==> src/rtl/coherence_bus_ctrl_if.sv <==
// rtl/coherence_bus_ctrl_if.sv - cache and RAM signal bundle for the coherence bus controller
interface coherence_bus_ctrl_if #(
  parameter int CPUS = 2
);
  // instruction side, one lane per core
  logic [CPUS-1:0]      iREN;
  logic [CPUS*32-1:0]   iaddr;
  logic [CPUS*32-1:0]   iload;
  logic [CPUS-1:0]      iwait;
  // data side, one lane per core
  logic [CPUS-1:0]      dREN;
  logic [CPUS-1:0]      dWEN;
  logic [CPUS*32-1:0]   daddr;
  logic [CPUS*32-1:0]   dstore;
  logic [CPUS*32-1:0]   dload;
  logic [CPUS-1:0]      dwait;
  // coherence handshake
  logic [CPUS-1:0]      cctrans;
  logic [CPUS-1:0]      ccwrite;
  logic [CPUS-1:0]      ccwait;
  logic [CPUS-1:0]      ccinv;
  logic [CPUS*32-1:0]   ccsnoopaddr;
  // shared RAM port; ramstate encoding FREE=0, BUSY=1, ACCESS=2, ERROR=3
  logic                 ramREN;
  logic                 ramWEN;
  logic [31:0]          ramaddr;
  logic [31:0]          ramstore;
  logic [31:0]          ramload;
  logic [1:0]           ramstate;

  // controller side
  modport slave (
    input  iREN, iaddr, dREN, dWEN, daddr, dstore, cctrans, ccwrite, ramload, ramstate,
    output iload, iwait, dload, dwait, ccwait, ccinv, ccsnoopaddr,
           ramREN, ramWEN, ramaddr, ramstore
  );

  // caches plus RAM model side
  modport master (
    output iREN, iaddr, dREN, dWEN, daddr, dstore, cctrans, ccwrite, ramload, ramstate,
    input  iload, iwait, dload, dwait, ccwait, ccinv, ccsnoopaddr,
           ramREN, ramWEN, ramaddr, ramstore
  );
endinterface

==> src/rtl/coherence_bus_ctrl.sv <==
// rtl/coherence_bus_ctrl.sv - snooping coherence bus controller and round-robin RAM arbiter
module coherence_bus_ctrl #(
  parameter int CPUS        = 2,
  parameter int BLOCK_WORDS = 2
) (
  input logic                 CLK,
  input logic                 nRST,
  coherence_bus_ctrl_if.slave bus
);

  localparam int IW = (CPUS > 1) ? $clog2(CPUS) : 1;
  localparam int CW = $clog2(BLOCK_WORDS) + 1;

  // only ACCESS produces a beat; FREE, BUSY and ERROR all mean "keep waiting"
  localparam logic [1:0]    ACCESS    = 2'd2;
  localparam logic [CW-1:0] LAST_BEAT = CW'(BLOCK_WORDS - 1);
  localparam logic [IW-1:0] LAST_CPU  = IW'(CPUS - 1);

  typedef enum logic [2:0] {IDLE, SNOOP, C2C, DRAM, IRAM} state_t;

  state_t         state;
  logic [IW-1:0]  g;
  logic [IW-1:0]  r;
  logic [IW-1:0]  dptr;
  logic [IW-1:0]  iptr;
  logic [CW-1:0]  cnt;

  logic [31:0]    daddr_w  [CPUS];
  logic [31:0]    dstore_w [CPUS];
  logic [31:0]    iaddr_w  [CPUS];

  logic [CPUS-1:0] dreq_v;
  logic [IW-1:0]   dsel;
  logic [IW-1:0]   isel;
  logic [IW-1:0]   rsel;
  logic            rany;
  logic            greq;
  logic            ireq;
  logic            beat;

  // unpack the per-core word buses so the granted lane can be indexed directly
  for (genvar k = 0; k < CPUS; k++) begin : g_lane
    assign daddr_w[k]  = bus.daddr[k*32 +: 32];
    assign dstore_w[k] = bus.dstore[k*32 +: 32];
    assign iaddr_w[k]  = bus.iaddr[k*32 +: 32];
  end

  // first requester at or after ptr, wrapping modulo CPUS
  function automatic logic [IW-1:0] rr_pick(input logic [CPUS-1:0] req, input logic [IW-1:0] ptr);
    logic [IW-1:0] pick;
    logic          found;
    int            k;
    pick  = '0;
    found = 1'b0;
    for (int i = 0; i < CPUS; i++) begin
      k = int'(ptr) + i;
      if (k >= CPUS) k = k - CPUS;
      if (!found && req[k]) begin
        pick  = IW'(k);
        found = 1'b1;
      end
    end
    return pick;
  endfunction

  // successor of a core index, wrapping modulo CPUS
  function automatic logic [IW-1:0] next_core(input logic [IW-1:0] p);
    return (p == LAST_CPU) ? '0 : p + 1'b1;
  endfunction

  assign dreq_v = bus.dREN | bus.dWEN;
  assign dsel   = rr_pick(dreq_v, dptr);
  assign isel   = rr_pick(bus.iREN, iptr);
  assign greq   = bus.dREN[g] | bus.dWEN[g];
  assign ireq   = bus.iREN[g];
  assign beat   = (bus.ramstate == ACCESS);

  // lowest non-requesting core that reports a dirty hit during the snoop
  always_comb begin
    rsel = '0;
    rany = 1'b0;
    for (int j = 0; j < CPUS; j++) begin
      if (!rany && (IW'(j) != g) && bus.ccwrite[j]) begin
        rsel = IW'(j);
        rany = 1'b1;
      end
    end
  end

  // transaction sequencing, grant bookkeeping and round-robin pointer update
  always_ff @(posedge CLK or negedge nRST) begin
    if (!nRST) begin
      state <= IDLE;
      g     <= '0;
      r     <= '0;
      cnt   <= '0;
      dptr  <= '0;
      iptr  <= '0;
    end else begin
      case (state)
        IDLE: begin
          if (|dreq_v) begin
            g     <= dsel;
            cnt   <= '0;
            state <= bus.cctrans[dsel] ? SNOOP : DRAM;
          end else if (|bus.iREN) begin
            g     <= isel;
            state <= IRAM;
          end
        end
        SNOOP: begin
          if (!greq) begin
            state <= IDLE;
            dptr  <= next_core(g);
          end else if (rany) begin
            r     <= rsel;
            state <= C2C;
          end else begin
            state <= DRAM;
          end
        end
        C2C, DRAM: begin
          if (!greq) begin
            state <= IDLE;
            dptr  <= next_core(g);
          end else if (beat) begin
            cnt <= cnt + 1'b1;
            if (cnt == LAST_BEAT) begin
              state <= IDLE;
              dptr  <= next_core(g);
            end
          end
        end
        IRAM: begin
          if (!ireq || beat) begin
            state <= IDLE;
            iptr  <= next_core(g);
          end
        end
        default: state <= IDLE;
      endcase
    end
  end

  // bus, snoop and RAM drive decoded from the current state; beats release waits combinationally
  always_comb begin
    bus.iwait       = '1;
    bus.dwait       = '1;
    bus.ccwait      = '0;
    bus.ccinv       = '0;
    bus.ccsnoopaddr = '0;
    bus.iload       = '0;
    bus.dload       = '0;
    bus.ramREN      = 1'b0;
    bus.ramWEN      = 1'b0;
    bus.ramaddr     = '0;
    bus.ramstore    = '0;
    case (state)
      SNOOP: begin
        for (int j = 0; j < CPUS; j++) begin
          if (IW'(j) != g) begin
            bus.ccwait[j]             = 1'b1;
            bus.ccinv[j]              = bus.ccwrite[g];
            bus.ccsnoopaddr[j*32 +: 32] = daddr_w[g];
          end
        end
      end
      C2C: begin
        bus.ramWEN   = 1'b1;
        bus.ramaddr  = daddr_w[r];
        bus.ramstore = dstore_w[r];
        for (int j = 0; j < CPUS; j++) begin
          if (IW'(j) != g) begin
            bus.ccwait[j] = 1'b1;
            bus.ccinv[j]  = bus.ccwrite[g];
          end else begin
            bus.dload[j*32 +: 32] = dstore_w[r];
          end
        end
        if (beat) begin
          bus.dwait[g] = 1'b0;
          bus.dwait[r] = 1'b0;
        end
      end
      DRAM: begin
        bus.ramaddr = daddr_w[g];
        if (bus.dWEN[g]) begin
          bus.ramWEN   = 1'b1;
          bus.ramstore = dstore_w[g];
        end else begin
          bus.ramREN = 1'b1;
          for (int j = 0; j < CPUS; j++) begin
            if (IW'(j) == g) bus.dload[j*32 +: 32] = bus.ramload;
          end
        end
        if (beat) bus.dwait[g] = 1'b0;
      end
      IRAM: begin
        bus.ramREN  = 1'b1;
        bus.ramaddr = iaddr_w[g];
        for (int j = 0; j < CPUS; j++) begin
          if (IW'(j) == g) bus.iload[j*32 +: 32] = bus.ramload;
        end
        if (beat) bus.iwait[g] = 1'b0;
      end
      default: ;
    endcase
  end

  // the RAM port is never asked to read and write at once
  a_ram_excl: assert property (@(posedge CLK) disable iff (!nRST) !(bus.ramREN && bus.ramWEN));

  // a cache-to-cache responder is never the requester itself
  a_resp_ne_req: assert property (@(posedge CLK) disable iff (!nRST) (state == C2C) |-> (r != g));

  // the requester is never snooped or invalidated
  a_no_self_snoop: assert property (@(posedge CLK) disable iff (!nRST)
    (state != IDLE) |-> !(bus.ccwait[g] || bus.ccinv[g]));

endmodule

==> src/flat_wrapper.sv <==
// flat-port wrapper written by rule: the top's interface ports become plain ports
module coherence_bus_ctrl_flat 
#(
  parameter int CPUS        = 2,
  parameter int BLOCK_WORDS = 2
)
  (CLK, nRST, bus_iREN, bus_iaddr, bus_dREN, bus_dWEN, bus_daddr, bus_dstore, bus_cctrans, bus_ccwrite, bus_ramload, bus_ramstate, bus_iload, bus_iwait, bus_dload, bus_dwait, bus_ccwait, bus_ccinv, bus_ccsnoopaddr, bus_ramREN, bus_ramWEN, bus_ramaddr, bus_ramstore);
  coherence_bus_ctrl_if #(.CPUS(CPUS)) bus_i ();
  input logic CLK;
  input logic nRST;
  input wire logic [$bits(bus_i.iREN)-1:0] bus_iREN;
  input wire logic [$bits(bus_i.iaddr)-1:0] bus_iaddr;
  input wire logic [$bits(bus_i.dREN)-1:0] bus_dREN;
  input wire logic [$bits(bus_i.dWEN)-1:0] bus_dWEN;
  input wire logic [$bits(bus_i.daddr)-1:0] bus_daddr;
  input wire logic [$bits(bus_i.dstore)-1:0] bus_dstore;
  input wire logic [$bits(bus_i.cctrans)-1:0] bus_cctrans;
  input wire logic [$bits(bus_i.ccwrite)-1:0] bus_ccwrite;
  input wire logic [$bits(bus_i.ramload)-1:0] bus_ramload;
  input wire logic [$bits(bus_i.ramstate)-1:0] bus_ramstate;
  output wire logic [$bits(bus_i.iload)-1:0] bus_iload;
  output wire logic [$bits(bus_i.iwait)-1:0] bus_iwait;
  output wire logic [$bits(bus_i.dload)-1:0] bus_dload;
  output wire logic [$bits(bus_i.dwait)-1:0] bus_dwait;
  output wire logic [$bits(bus_i.ccwait)-1:0] bus_ccwait;
  output wire logic [$bits(bus_i.ccinv)-1:0] bus_ccinv;
  output wire logic [$bits(bus_i.ccsnoopaddr)-1:0] bus_ccsnoopaddr;
  output wire logic [$bits(bus_i.ramREN)-1:0] bus_ramREN;
  output wire logic [$bits(bus_i.ramWEN)-1:0] bus_ramWEN;
  output wire logic [$bits(bus_i.ramaddr)-1:0] bus_ramaddr;
  output wire logic [$bits(bus_i.ramstore)-1:0] bus_ramstore;
  assign bus_i.iREN = bus_iREN;
  assign bus_i.iaddr = bus_iaddr;
  assign bus_i.dREN = bus_dREN;
  assign bus_i.dWEN = bus_dWEN;
  assign bus_i.daddr = bus_daddr;
  assign bus_i.dstore = bus_dstore;
  assign bus_i.cctrans = bus_cctrans;
  assign bus_i.ccwrite = bus_ccwrite;
  assign bus_i.ramload = bus_ramload;
  assign bus_i.ramstate = bus_ramstate;
  assign bus_iload = bus_i.iload;
  assign bus_iwait = bus_i.iwait;
  assign bus_dload = bus_i.dload;
  assign bus_dwait = bus_i.dwait;
  assign bus_ccwait = bus_i.ccwait;
  assign bus_ccinv = bus_i.ccinv;
  assign bus_ccsnoopaddr = bus_i.ccsnoopaddr;
  assign bus_ramREN = bus_i.ramREN;
  assign bus_ramWEN = bus_i.ramWEN;
  assign bus_ramaddr = bus_i.ramaddr;
  assign bus_ramstore = bus_i.ramstore;
  coherence_bus_ctrl #(.CPUS(CPUS), .BLOCK_WORDS(BLOCK_WORDS)) u_core (.CLK(CLK), .nRST(nRST), .bus(bus_i));
endmodule
==> config.mk <==
export PLATFORM = asap7
export DESIGN_NAME = coherence_bus_ctrl_flat
export DESIGN_NICKNAME = d
export VERILOG_FILES = /design/src/rtl/coherence_bus_ctrl_if.sv /design/src/rtl/coherence_bus_ctrl.sv /design/src/flat_wrapper.sv
export SDC_FILE = /design/constraint.sdc
export NUM_CORES = 1
export LEC_CHECK = 0
export BUFFER_PORTS_ARGS = -buffer_cell BUFx2_ASAP7_75t_R
export CAP_MARGIN = 25
export CORE_AREA = 1 1 16.5 16.7
export CORNER = BC
export CTS_BUF_LIST = BUFx16f_ASAP7_75t_R
export CTS_CLUSTER_SIZE = 8
export DETAILED_ROUTE_END_ITERATION = 8
export DIE_AREA = 0 0 17.5 17.7
export GPL_ROUTABILITY_DRIVEN = 0
export GPL_TIMING_DRIVEN = 0
export MAX_ROUTING_LAYER = M5
export SYNTH_ARGS = -nofsm -noshare
export SYNTH_HDL_FRONTEND = slang
export SYNTH_SLANG_ARGS = --single-unit
==> constraint.sdc <==
# times in ps, capacitances in fF
create_clock -name CLK -period 350 [get_ports CLK]
set_clock_uncertainty 15 [all_clocks]
set_input_delay 0 -clock CLK [delete_from_list [all_inputs] [get_ports CLK]]
set_output_delay 0 -clock CLK [all_outputs]
set_load 0.5 [all_outputs]
**Word-level counts from Yosys, hierarchy flattened**

Index checks and enable logic that the tools add are counted.

- $add $sub $neg: 8
- Multiply operators: 0
- Div/mod/pow operators: 0
- Magnitude comparators: 15
- Equality and inequality tests: 14
- Shifts and indexed selects: 0
- Muxes and demuxes: 103
- Bitwise gates (word level): 8
- Reductions and logical operators: 26

Operators by type and width:

| cell | count |
|---|---|
| $mux W32 | 26 |
| $mux W64 | 3 |
| $lt A32 B3 Y1 const B | 4 |
| $pmux W64 S2 | 1 |
| $pmux W32 S3 | 1 |
| $ge A32 B3 Y1 const B | 2 |
| $pmux W32 S2 | 1 |
| $sub A32 B3 Y32 const B | 2 |
| $mux W1 | 47 |
| $mux W3 | 7 |
| $mux W2 | 9 |
| $pmux W3 S4 | 1 |
| $reduce_and A4 Y1 | 3 |
| $ne A2 B1 Y1 const B | 4 |
| $pmux W2 S2 | 2 |
| $reduce_or A2 Y1 | 4 |
| $logic_and A1 B1 Y1 | 7 |
| $eq A3 B2 Y1 const B | 2 |
| $lt A1 B2 Y1 const B | 3 |
| $ne A3 B3 Y1 const B | 2 |
| $pmux W1 S2 | 3 |
| $reduce_bool A2 Y1 | 3 |
| $sub A1 B2 Y3 const B | 2 |
| $add A1 B1 Y2 const B | 2 |
| 23 further kinds | 33 |

- Flip-flop bits (word level): 9
- Latch bits: 0
- RAM bits: 0
- Memory bits (read-only): 0
- Input port bits: 238
- Logic and storage cells: 180
- Memories kept: 0

**Longest topological paths before layout**

- Depth after elaboration: 14
- Depth in mapped cells: 7
- Depth with buffers taken out: 5

**Least setup slack after synthesis**

No wires, ideal clock.

- Path kind: register to register
- Start point: register u_core.state[2]
- End point: register u_core.state[0]
- Setup time: 14.6 ps
- Arrival: 159.5 ps
- Data required time: 320.4 ps
- Slack: 160.8 ps
- Stages on the path, launching flop included: 7
- Buffers on the path: 1
- Period minus slack after synthesis: 189.2 ps
- Cell sequence: DFFASRHQNx1 > BUFx3 > AND3x1 > INVx1 > OA33x2 > NAND2x1 > OA21x2

- Longest elaborated chain between the ends: 4
- Elaborated cells between the ends (all ways): 12

Ends and longest elaborated chain:

| element | line | source |
|---|---|---|
| start, declared | coherence_bus_ctrl.sv:21 | `state_t state;` |
| start signal, assigned | coherence_bus_ctrl.sv:105 | `state <= bus.cctrans[dsel] ? SNOOP : DRAM;` |
| $eq A3 B2 Y1 | coherence_bus_ctrl.sv:100 | `case (state)` |
| $reduce_or A2 Y1 | coherence_bus_ctrl.sv:100 |  |
| $ne A3 B3 Y1 (no source line) | -- |  |
| $reduce_and A4 Y1 (no source line) | -- |  |

Several ways; a longest one is shown, not always the timed one.
A chain may end at the register's enable or synchronous reset.

**Final worst setup path**

- Start point: register u_core.state[0]
- End point: output bus_ramaddr[24]

- Longest elaborated chain between the ends: 2
- Elaborated cells between the ends (all ways): 4

Ends and longest elaborated chain:

| element | line | source |
|---|---|---|
| $eq A3 B3 Y1 / $eq A3 B2 Y1 (equally long branches) | coherence_bus_ctrl.sv:158 | `case (state)` |
| $pmux W32 S3 * | coherence_bus_ctrl.sv:158 |  |
| end, declared | flat_wrapper.sv:30 | `output wire logic [$bits(bus_i.ramaddr)-1:0] bus_ramaddr;` |

Every way passes the cells marked *; elsewhere a longest branch is shown, timed or not.

==> impl_metrics.toml <==
[clock_tree]
hold_buffers = 10
clkTransAtPathRegs_ps = 6
cts_sinks = 9
cts.repair.resized = 0
cts_made_buffers = 3
clockRootBuffer = "BUFx16f"
clk_latency_ps = 28
cts_tree = "done"
clockBufferDepth = 2
cts_setup_buffers = 0
ctsHtreeMaxLevel = 1

[critical_path]
rr_startpoint = "u_core.state[0]"
cp.arrival_ps = 243
crit_buf_inv = 2
path_delay_family = "simple AND/OR/NAND/NOR gates"
r2r_cells = 5
cp_common_cell = "BUFx2"
cp-start-kind = "flip-flop"
critPathKind = "reg2out"
r2r-end = "u_core.iptr"
critPathCaptureType = "output pin"
slowest_stage = "DFFASRHQNx1"
path_cells = "NAND2x1 -> NOR2x2 -> AND2x2 -> BUFx2 -> AO222x2 -> BUFx2"
max_stage_delay_ps = 57
r2r_slack_ps = 140
crit_required_ps = 335
crit_fanout = 10

[yosys]
syn_area_sq_um = 60.22
synth.most_common_cell = "AND3x1"
async_flop_share_pct = 100.0
avgSynthCellArea_sq_um = 0.1002
ys_seq_elements = 9
ys_top_cells_by_count = "AND3x1, AND2x2, AO21x1, BUFx2, AO32x1"
yosysTopAreaCell = "AND3x1"
syn_inst = 601
yosysSeqAreaShare_pct = 5.666
synth_top_cell_area_share_pct = 23.97
synthTopCellsByArea = "AND3x1, AND2x2, AO21x1"
yosysWarnings = 1
synth_flop_cell = "DFFASRHQNx1"
ys_types = 32

[sta]
fmax_mhz = 3871
worst_slew_pin_slew_ps = 48.18
finalHoldViolCount = 0
rsz0062_at_grt = "no"
setup_viol = 0
slew_violations = 0
period_share_pct = 73.80
fin_crit_ps = 258.3
maxSlewHeadroom_pct = 84.94
tns_ps = 0

[floorplanning]
die_h_um = 17.70
start_util_pct = 25.33
fp-row-count = 57
fp.dieW_um = 17.50
fp.coreArea_sq_um = 237.7
io_pins = 504
die-area_sq_um = 309.8

[placed_design]
place.port_buffers = 503
place_hpwl_mm = 3.118

[min_path]
worstHoldStart = "bus_iREN[0]"
min_path_type = "in2reg"
min_to = "u_core.state[2]"
min_path_cells = 5

[drt]
drcViolationCount = 0
avgViaCountPerCell = 7.434
wire_per_inst_um = 2.990
vias = 9218
drtAntennaViolNets = 0
drt_iter0_markers = 206
drt_pass1_iterations = 4
wl_mm = 3.708

[global_routing]
track_usage_pct = 17.26
grtUsagem2_pct = 30.14
grt_overflow_total = 0
busiest_layer = "M2"
grt_first_pass_wirelength_mm = 5.136
grt_use_m3_pct = 23.76
grt_max_degree = 11
use_m4_pct = 4.177
grt_pass1_vias = 8201

[cells_and_area]
fillCellCount = 1398
diodes = 0
areaGrowthSynthToFinish_pct = 69.88
final_nets = 1365
final_util_pct = 43.04
drive_gt1_share_pct = 69.27

[pwr]
vdd_drop_max_mv = 4.204
powerDensity_mw_per_mm2 = 20240
power_leakage_nw = 67.97

[job]
cap_violations = 0

[status]
status = "finished clean"
cell usage in the layout, fill, tap and decap left out, drive strengths merged:
cell type and instances:
AND2 107, AND3 167, AND4 2, AND5 1, AO21 75, AO22 33
AO222 32, AO32 35, AOI21 4, BUF 595, DFFASRHQN 9, INV 16
NAND2 13, NAND3 1, NOR2 3, OA21 11, OA211 1, OA33 1
OAI21 2, OAI22 1, OR2 4, OR3 2, OR4 2, TIEHI 9
worst register-to-register path, stage delays in order, from the launching register on:
cell and delay, ps:
DFFASRHQNx1 57, NAND2x1 33, NOR2x2 21, BUFx2 30
OA211x2 33, NOR2x1 8
worst max-delay path by stage:
stage,start,end,slack [ps],cells after the start
4_1_cts,u_core.state[0],bus_ramaddr[30],91,6
2_1_floorplan,u_core.state[2],u_core.state[0],161,6
3_5_place_dp,u_core.state[0],bus_ramaddr[24],121,6
3_3_place_gp,u_core.state[0],bus_ramaddr[24],120,6
5_1_grt,u_core.state[0],bus_ramaddr[24],85,6
6_report,u_core.state[0],bus_ramaddr[24],92,6
where the power goes:
group          switching, mW  internal (mW)
sequential            0.0175         0.0631
combinational          0.913          0.976
clock                 0.0219         0.0785
per-stage QoR:
step	std cells	total power, mW	hold slack, ps	setup slack (ps)	cell area, sq um
after floorplan	609	1.354	-31.90	160.8	60.57
after global placement	1226	1.965	-10.26	120.4	100.6
after detailed placement	1226	1.962	-10.26	120.7	100.6
after CTS	1240	2.071	1.361	91.22	102.3
after global routing	1240	2.147	2.788	85.03	102.3
final	1240	2.070	0.9587	91.69	102.3
routing by layer:
layer	up-vias	part of all wire (%)	wire, um
M5	0	10	385
M7	-	0	0
M6	0	0	0
M1	3328	-	-
M2	4619	36	1318
M4	351	13	470
M3	920	41	1534
sequential cells by signal, summed over array words and instances, names as in the netlist:
name / cells
u_core.state: 3
u_core.cnt: 2
u_core.g: 1
u_core.dptr: 1
u_core.iptr: 1
u_core.r: 1
cells by family (layout without fill, tap and decap cells):
| logic type | count (synthesis) | count (layout) | synth area share (%) |
|---|---|---|---|
| simple gates | 302 | 302 | 44.38 |
| buf+inv | 94 | 611 | 11.43 |
| other cells | 1 | 9 | 0.07264 |
| compound gates | 195 | 195 | 38.45 |
| flops | 9 | 9 | 5.666 |
layout make-up:
| cell class | instances | area [sq um] | area share, % |
|---|---|---|---|
| repair buffers | 513 | 37.40 | 36.56 |
| multi-input cells | 497 | 49.88 | 48.76 |
| clock inverters | 1 | 0.04374 | 0.04276 |
| inverters | 15 | 0.6853 | 0.6699 |
| flip-flops and latches | 9 | 3.412 | 3.335 |
| tie cells | 9 | 0.3937 | 0.3848 |
| clock buffers | 3 | 0.9623 | 0.9407 |
| plain buffers | 79 | 6.197 | 6.058 |
| well taps | 114 | 3.324 | 3.250 |
Power figures use the tool's default switching activity.
